`config.mk`:
```
export PLATFORM = ihp-sg13g2
export DESIGN_NAME = obs_split_stream_206bit
export DESIGN_NICKNAME = d
export VERILOG_FILES = /design/src/rtl/obs_split_stream_206bit.sv
export SDC_FILE = /design/constraint.sdc
export NUM_CORES = 2
export LEC_CHECK = 0
export BUFFER_PORTS_ARGS = -buffer_cell sg13g2_buf_2
export CAP_MARGIN = 5
export CORE_UTILIZATION = 58
export CTS_CLUSTER_DIAMETER = 120
export CTS_CLUSTER_SIZE = 7
export DETAILED_ROUTE_END_ITERATION = 6
export PLACE_DENSITY = 0.83
export SLEW_MARGIN = 20
export SYNTH_ARGS = -nofsm -noshare
export SYNTH_HDL_FRONTEND = slang
export SYNTH_SLANG_ARGS = --single-unit
```
`constraint.sdc`:
```
create_clock -name clk -period 1.9 [get_ports clk]
set_clock_uncertainty 0.15 [all_clocks]
set_input_delay 0.19 -clock clk [delete_from_list [all_inputs] [get_ports clk]]
set_output_delay 0.19 -clock clk [all_outputs]
set_load 0.005 [all_outputs]
```
`src/rtl/obs_split_stream_206bit.sv`:
```
// Collects two streamed N-bit GF(2) operands beat by beat and splits each into
// even/odd coefficient halves plus their XOR sum for the OBS sub-multipliers.
module obs_split_stream_206bit #(
  parameter int unsigned N = 206,
  parameter int unsigned W = 64
) (
  input  logic             clk,
  input  logic             rst,
  input  logic [W-1:0]     in_data,
  input  logic             in_valid,
  input  logic             in_last,
  output logic             in_ready,
  output logic [N/2-1:0]   a_even,
  output logic [N/2-1:0]   a_odd,
  output logic [N/2-1:0]   a_sum,
  output logic [N/2-1:0]   b_even,
  output logic [N/2-1:0]   b_odd,
  output logic [N/2-1:0]   b_sum,
  output logic             out_valid,
  input  logic             out_ready,
  output logic             frame_err
);

  localparam int unsigned H     = N / 2;
  localparam int unsigned BEATS = (N + W - 1) / W;
  localparam int unsigned CW    = (BEATS > 1) ? $clog2(BEATS) : 1;

  typedef enum logic [1:0] {LOAD_A, LOAD_B, OUT} state_t;

  state_t          state, state_n;
  logic [CW-1:0]   beat_cnt, cnt_n;
  logic [N-1:0]    a_reg, b_reg;
  logic [N-1:0]    a_fill, b_fill;
  logic [H-1:0]    ae_n, ao_n, be_n, bo_n;
  logic            accept, last_beat;
  logic            err_n, valid_n, ready_n;
  logic            load_a, load_b, load_out, clear_ops;

  assign accept    = in_valid && in_ready;
  assign last_beat = (beat_cnt == CW'(BEATS - 1));

  // Operand images with the current beat merged in; bits at or above N are dropped.
  always_comb begin
    a_fill = a_reg;
    b_fill = b_reg;
    for (int i = 0; i < int'(N); i++) begin
      if (CW'(i / int'(W)) == beat_cnt) begin
        a_fill[i] = in_data[i % int'(W)];
        b_fill[i] = in_data[i % int'(W)];
      end
    end
  end

  // De-interleave: A is complete in a_reg, B completes with the current beat.
  always_comb begin
    ae_n = '0;
    ao_n = '0;
    be_n = '0;
    bo_n = '0;
    for (int i = 0; i < int'(H); i++) begin
      ae_n[i] = a_reg[2*i];
      ao_n[i] = a_reg[2*i+1];
      be_n[i] = b_fill[2*i];
      bo_n[i] = b_fill[2*i+1];
    end
  end

  // Next-state and control; framing violations discard the partial frame.
  always_comb begin
    state_n   = state;
    cnt_n     = beat_cnt;
    err_n     = 1'b0;
    valid_n   = out_valid;
    load_a    = 1'b0;
    load_b    = 1'b0;
    load_out  = 1'b0;
    clear_ops = 1'b0;
    case (state)
      LOAD_A: begin
        if (accept) begin
          if (in_last) begin
            err_n     = 1'b1;
            clear_ops = 1'b1;
            cnt_n     = '0;
          end else begin
            load_a = 1'b1;
            if (last_beat) begin
              cnt_n   = '0;
              state_n = LOAD_B;
            end else begin
              cnt_n = beat_cnt + CW'(1);
            end
          end
        end
      end
      LOAD_B: begin
        if (accept) begin
          if (last_beat == in_last) begin
            if (last_beat) begin
              load_out = 1'b1;
              valid_n  = 1'b1;
              cnt_n    = '0;
              state_n  = OUT;
            end else begin
              load_b = 1'b1;
              cnt_n  = beat_cnt + CW'(1);
            end
          end else begin
            err_n     = 1'b1;
            clear_ops = 1'b1;
            cnt_n     = '0;
            state_n   = LOAD_A;
          end
        end
      end
      OUT: begin
        if (out_ready) begin
          valid_n = 1'b0;
          cnt_n   = '0;
          state_n = LOAD_A;
        end
      end
      default: begin
        state_n = LOAD_A;
        cnt_n   = '0;
      end
    endcase
    ready_n = (state_n != OUT);
  end

  always_ff @(posedge clk) begin
    if (rst) begin
      state     <= LOAD_A;
      beat_cnt  <= '0;
      a_reg     <= '0;
      b_reg     <= '0;
      in_ready  <= 1'b0;
      out_valid <= 1'b0;
      frame_err <= 1'b0;
      a_even    <= '0;
      a_odd     <= '0;
      a_sum     <= '0;
      b_even    <= '0;
      b_odd     <= '0;
      b_sum     <= '0;
    end else begin
      state     <= state_n;
      beat_cnt  <= cnt_n;
      in_ready  <= ready_n;
      out_valid <= valid_n;
      frame_err <= err_n;
      if (clear_ops) begin
        a_reg <= '0;
        b_reg <= '0;
      end else begin
        if (load_a) a_reg <= a_fill;
        if (load_b || load_out) b_reg <= b_fill;
      end
      if (load_out) begin
        a_even <= ae_n;
        a_odd  <= ao_n;
        a_sum  <= ae_n ^ ao_n;
        b_even <= be_n;
        b_odd  <= bo_n;
        b_sum  <= be_n ^ bo_n;
      end
    end
  end

endmodule
```
Yosys cells after proc, flatten, opt, wreduce, memory -nomap -nowiden

Index checks and enable logic that the tools add are counted.

Add/subtract/negate cells: 1
Equal/unequal tests: 13
Multiplexer cells: 242
Bitwise operators: 2
Reduce and logical (&&, ||, !) cells: 12

Operators by type and width:

| kind                | count |
|---|---|
| $mux 1              | 225 |
| $xor 103x103->103   | 2 |
| $mux 2              | 13 |
| $ne 2x2->1 const B  | 6 |
| $pmux 2 s3          | 2 |
| $reduce_and 2->1    | 4 |
| $reduce_and 5->1    | 1 |
| $eq 2x2->1 const A  | 2 |
| $eq 2x2->1 const B  | 2 |
| $logic_not 2->1     | 2 |
| $pmux 1 s2          | 2 |
| $reduce_and 3->1    | 1 |
| $add 2x1->2 const B | 1 |
| $eq 1x2->1 const A  | 1 |
| $eq 2x1->1 const B  | 1 |
| $reduce_bool 2->1   | 1 |
| $reduce_or 2->1     | 1 |
| $eq 1x1->1          | 1 |
| $logic_and 1x1->1   | 1 |
| $logic_or 1x1->1    | 1 |

Register bits after elaboration: 1037
Output and inout port bits: 621

Longest topological paths before layout

Depth in word-level cells: 6
Gate-level depth with buffers: 11

Worst setup path after synthesis

OpenSTA, ideal clock, no wires.

Kind: register to register
From: register state[1]
To: register a_even[65]
Arrival time: 1080 ps
Required time: 1622 ps
Setup slack: 542 ps
Cell stages (with the launch flop): 12
Path buffers: 7
Period minus slack after synthesis: 1358 ps
Cell sequence: dfrbpq_1 -> buf_4 -> nand3b_1 -> buf_2 -> buf_8 -> nor3_2 -> buf_8 -> buf_16 -> buf_16 -> buf_16 -> nand2_2 -> a21oi_2

Longest elaborated chain between the ends: 2

RTL lines:

| element                | line | source |
|---|---|---|
| start, declared        | 30   | `state_t state, state_n;` |
| start signal, assigned | 147  | `state <= state_n;` |
| $eq 2x1->1             | 78   | `case (state)` |
| $mux 1                 | 78   |  |
| end signal, assigned   | 160  | `a_even <= ae_n;` |
| end, declared          | 13   | `output logic [N/2-1:0] a_even,` |

Every way passes these cells.
A chain may end at the register's enable or synchronous reset.

Worst setup path after layout

From: input port in_last
To: register b_sum[32]

Longest elaborated chain between the ends: 4

RTL lines:

| element              | line | source |
|---|---|---|
| start, declared      | 11   | `input logic in_last,` |
| $eq 1x1->1           | 98   | `if (last_beat == in_last) begin` |
| $mux 1               | 98   |  |
| $mux 1               | 97   | `if (accept) begin` |
| $mux 1               | 78   |  |
| end signal, assigned | 165  | `b_sum <= be_n ^ bo_n;` |
| end, declared        | 18   | `output logic [N/2-1:0] b_sum,` |

Every way passes these cells.

==> results.ini <==
[outcome]
status = complete, but fails checks
violations = fanout limit

[floorplanning]
die-area_mm2 = 0.1828
n_tap_cell = 0
fp.dieH_um = 427.6
core.rowCount = 103
start_util = 0.5854
io_pins = 690
die_width_um = 427.6
core_mm2 = 0.1527

[setup_path]
cp-start-kind = primary input
cp.required_ps = 2020
end_kind = flip-flop
cp_max_fo = 8
worstPathCellList = dlygate4sd3_1 -> buf_2 -> nand2_1 -> buf_1 -> or3_1 -> buf_8 -> buf_4 -> buf_2 -> buf_1 -> buf_2 -> buf_1 -> nand3_1 -> o21ai_1
slowest_stage = dlygate4sd3_1
critPathKind = in -> reg
arrival_ps = 1950
slowest_delay_ps = 400

[sta]
fmax_mhz = 546.9
totalNegativeSetupSlack_ps = 0
fin_crit_sh = 0.9624
hold_violations = 0
drv_slew = 0
rsz0062_at_grt = no
setup_viol = 0
drv_fanout = 1
tightest_slew_ps = 399.6
min_period_ps = 1829
max-slew-margin-rel = 0.8406

[synth]
muxShareOfSynthArea = 0.03898
syn_area_mm2 = 0.08938
ys_ff_latch = 1023
yosysUniqueCellTypes = 32
synth-seq-area-share = 0.5607
synth-simple-area-share = 0.2051
synth-compound-area-share = 0.08530
ys.flop_type = dfrbpq_1
syn_avg_cell_area_um2 = 17.40
synth-xor-area-share = 0.03768
ys.warnings.count = 1
syn_inst = 5138
synth_comb_area_leader = simple AND/OR/NAND/NOR gates

[drt]
wl_per_cell_um = 32.68
vias_per_cell = 5.868
postRouteAntennaNets = 0
first_pass_iters = 5
drc_errors = 0
drtIter0Drc = 3158
vias = 43360
drt_wl_total_um = 241400

[clock_tree]
numCtsBuffers = 196
cts_tree = done
clock_latency_ps = 400
clk_path_buf_depth = 4
cts_sinks = 1023
clockRootBuffer = buf_16
clk_transition_reported_paths_ps = 20
htree_levels = 5

[run]
cap_violations = 0

[grt]
grt_pass1_vias = 42880
antenna_found_initial = 0
grt_max_degree = 17
grt_pass1_wl_um = 349700
track_usage = 0.1661
grt_overflow = 0

[finish]
drive_above_1_share = 0.1605
final_util = 0.7463
final_cell_mix = 1,178 x nand2_1, 1,023 x tiehi, 1,022 x dfrbpq_1, 800 x buf_2, 702 x nor2_1
layout_commonest_cell = nand2_1
fin_nets = 7444
area_delta_synth_final_pct = 27.48
largest_reg_flops = 206
diodes = 0

[place]
gp_congestion = 0.5729
port_buffers = 689
hpwl_um = 182700

[power_and_ir_drop]
p_leak_nw = 3264
power_mw = 54.33
vdd_drop_max_uv = 14560
power_density_mw_per_mm2 = 476.8

[min_path]
hp-class = in -> reg

[final timing paths]
kind / to / start / cells past startpoint / slack (ps)
hold reg to reg: b_sum[63]$_SDFFE_PP0P_ / b_sum[63]$_SDFFE_PP0P_ / 2 / 140
setup reg to reg: b_even[101]$_SDFFE_PP0P_ / state[1]$_SDFF_PP0_ / 9 / 110
hold / removal: a_reg[105]$_SDFFE_PP0P_ / in_data[41] / 4 / 100
setup / recovery: b_sum[32]$_SDFFE_PP0P_ / in_last / 13 / 70
[worst max-delay path: cells and delay by family]
family / cells / cell delay, ps
compound gates: 1 / 50
simple gates: 3 / 280
buf+inv: 9 / 1420
[per-layer routing]
layer,global-route usage,up-vias,routed length (um)
Metal4,0.009218,30,13390
Metal2,0.3905,20440,115900
Metal1,-,21110,-
Metal5,0,-,200
Metal3,0.2754,1783,112000
[area by class of cell]
class / instances / area (um^2)
sequential: 1023 / 50120
fill: 6147 / 38740
multi-input combinational: 3617 / 32820
timing repair buffer: 1511 / 14030
clock buffer: 210 / 9526
tie: 1023 / 7425
inverter: 3 / 16.33
clock inverter: 1 / 5.443
[cell usage after synthesis (2+ instances only)]
| master | instances | area [um^2] |
|---|---|---|
| a21oi_1 | 667 | 6051 |
| a21oi_2 | 44 | 638.7 |
| a22oi_1 | 2 | 21.70 |
| and2_1 | 9 | 81.65 |
| buf_1 | 170 | 1234 |
| buf_16 | 7 | 317.5 |
| buf_2 | 122 | 1107 |
| buf_4 | 91 | 1321 |
| buf_8 | 104 | 2453 |
| dfrbpq_1 | 1023 | 50120 |
| inv_1 | 3 | 16.33 |
| mux2_1 | 192 | 3484 |
| nand2_1 | 1178 | 8549 |
| nand2_2 | 49 | 533.4 |
| nand2b_1 | 4 | 36.29 |
| nand3_1 | 99 | 898.1 |
| nand4_1 | 7 | 76.20 |
| nor2_1 | 702 | 5095 |
| nor2b_1 | 3 | 27.22 |
| nor3_1 | 311 | 2821 |
| nor4_1 | 12 | 130.6 |
| o21ai_1 | 99 | 898.1 |
| xnor2_1 | 32 | 464.5 |
| xor2_1 | 200 | 2903 |
[repair_timing]
action	in CTS	in global routing
setup buffers	0	1
endpoints found under the hold margin	215	0
endpoints found under the setup margin	0	17
gates resized for setup	0	5
hold buffers	67	0
[logic make-up (layout without fill, tap and decap cells)]
kind of cell	after synthesis	after routing
flops	1023	1023
other cells	1	1023
compound gates	813	813
simple gates	2380	2380
xor+xnor	232	232
buf+inv	497	1725
mux	192	192
[stage by stage]
step | area (um^2) | hold WS (ps) | worst slack, ps | cells
detailed placement | 103300 | 130.5 | 47.25 | 7109
global route | 113900 | 54.40 | 34.73 | 7388
global placement | 103300 | 126.2 | 143.0 | 7104
finish | 113900 | 95.68 | 71.42 | 7388
floorplan | 96800 | 124.2 | 541.7 | 6160
CTS | 113900 | 29.68 | 65.90 | 7387
[report_power, final]
part / total [mW] / internal (mW) / switching (mW)
Clock: 23.4 / 16.1 / 7.38
Combinational: 1.60 / 0.459 / 1.14
Sequential: 29.3 / 29.3 / 0.0353
Total: 54.3 / 45.8 / 8.56
No activity file was read; power rests on OpenSTA's default activity.
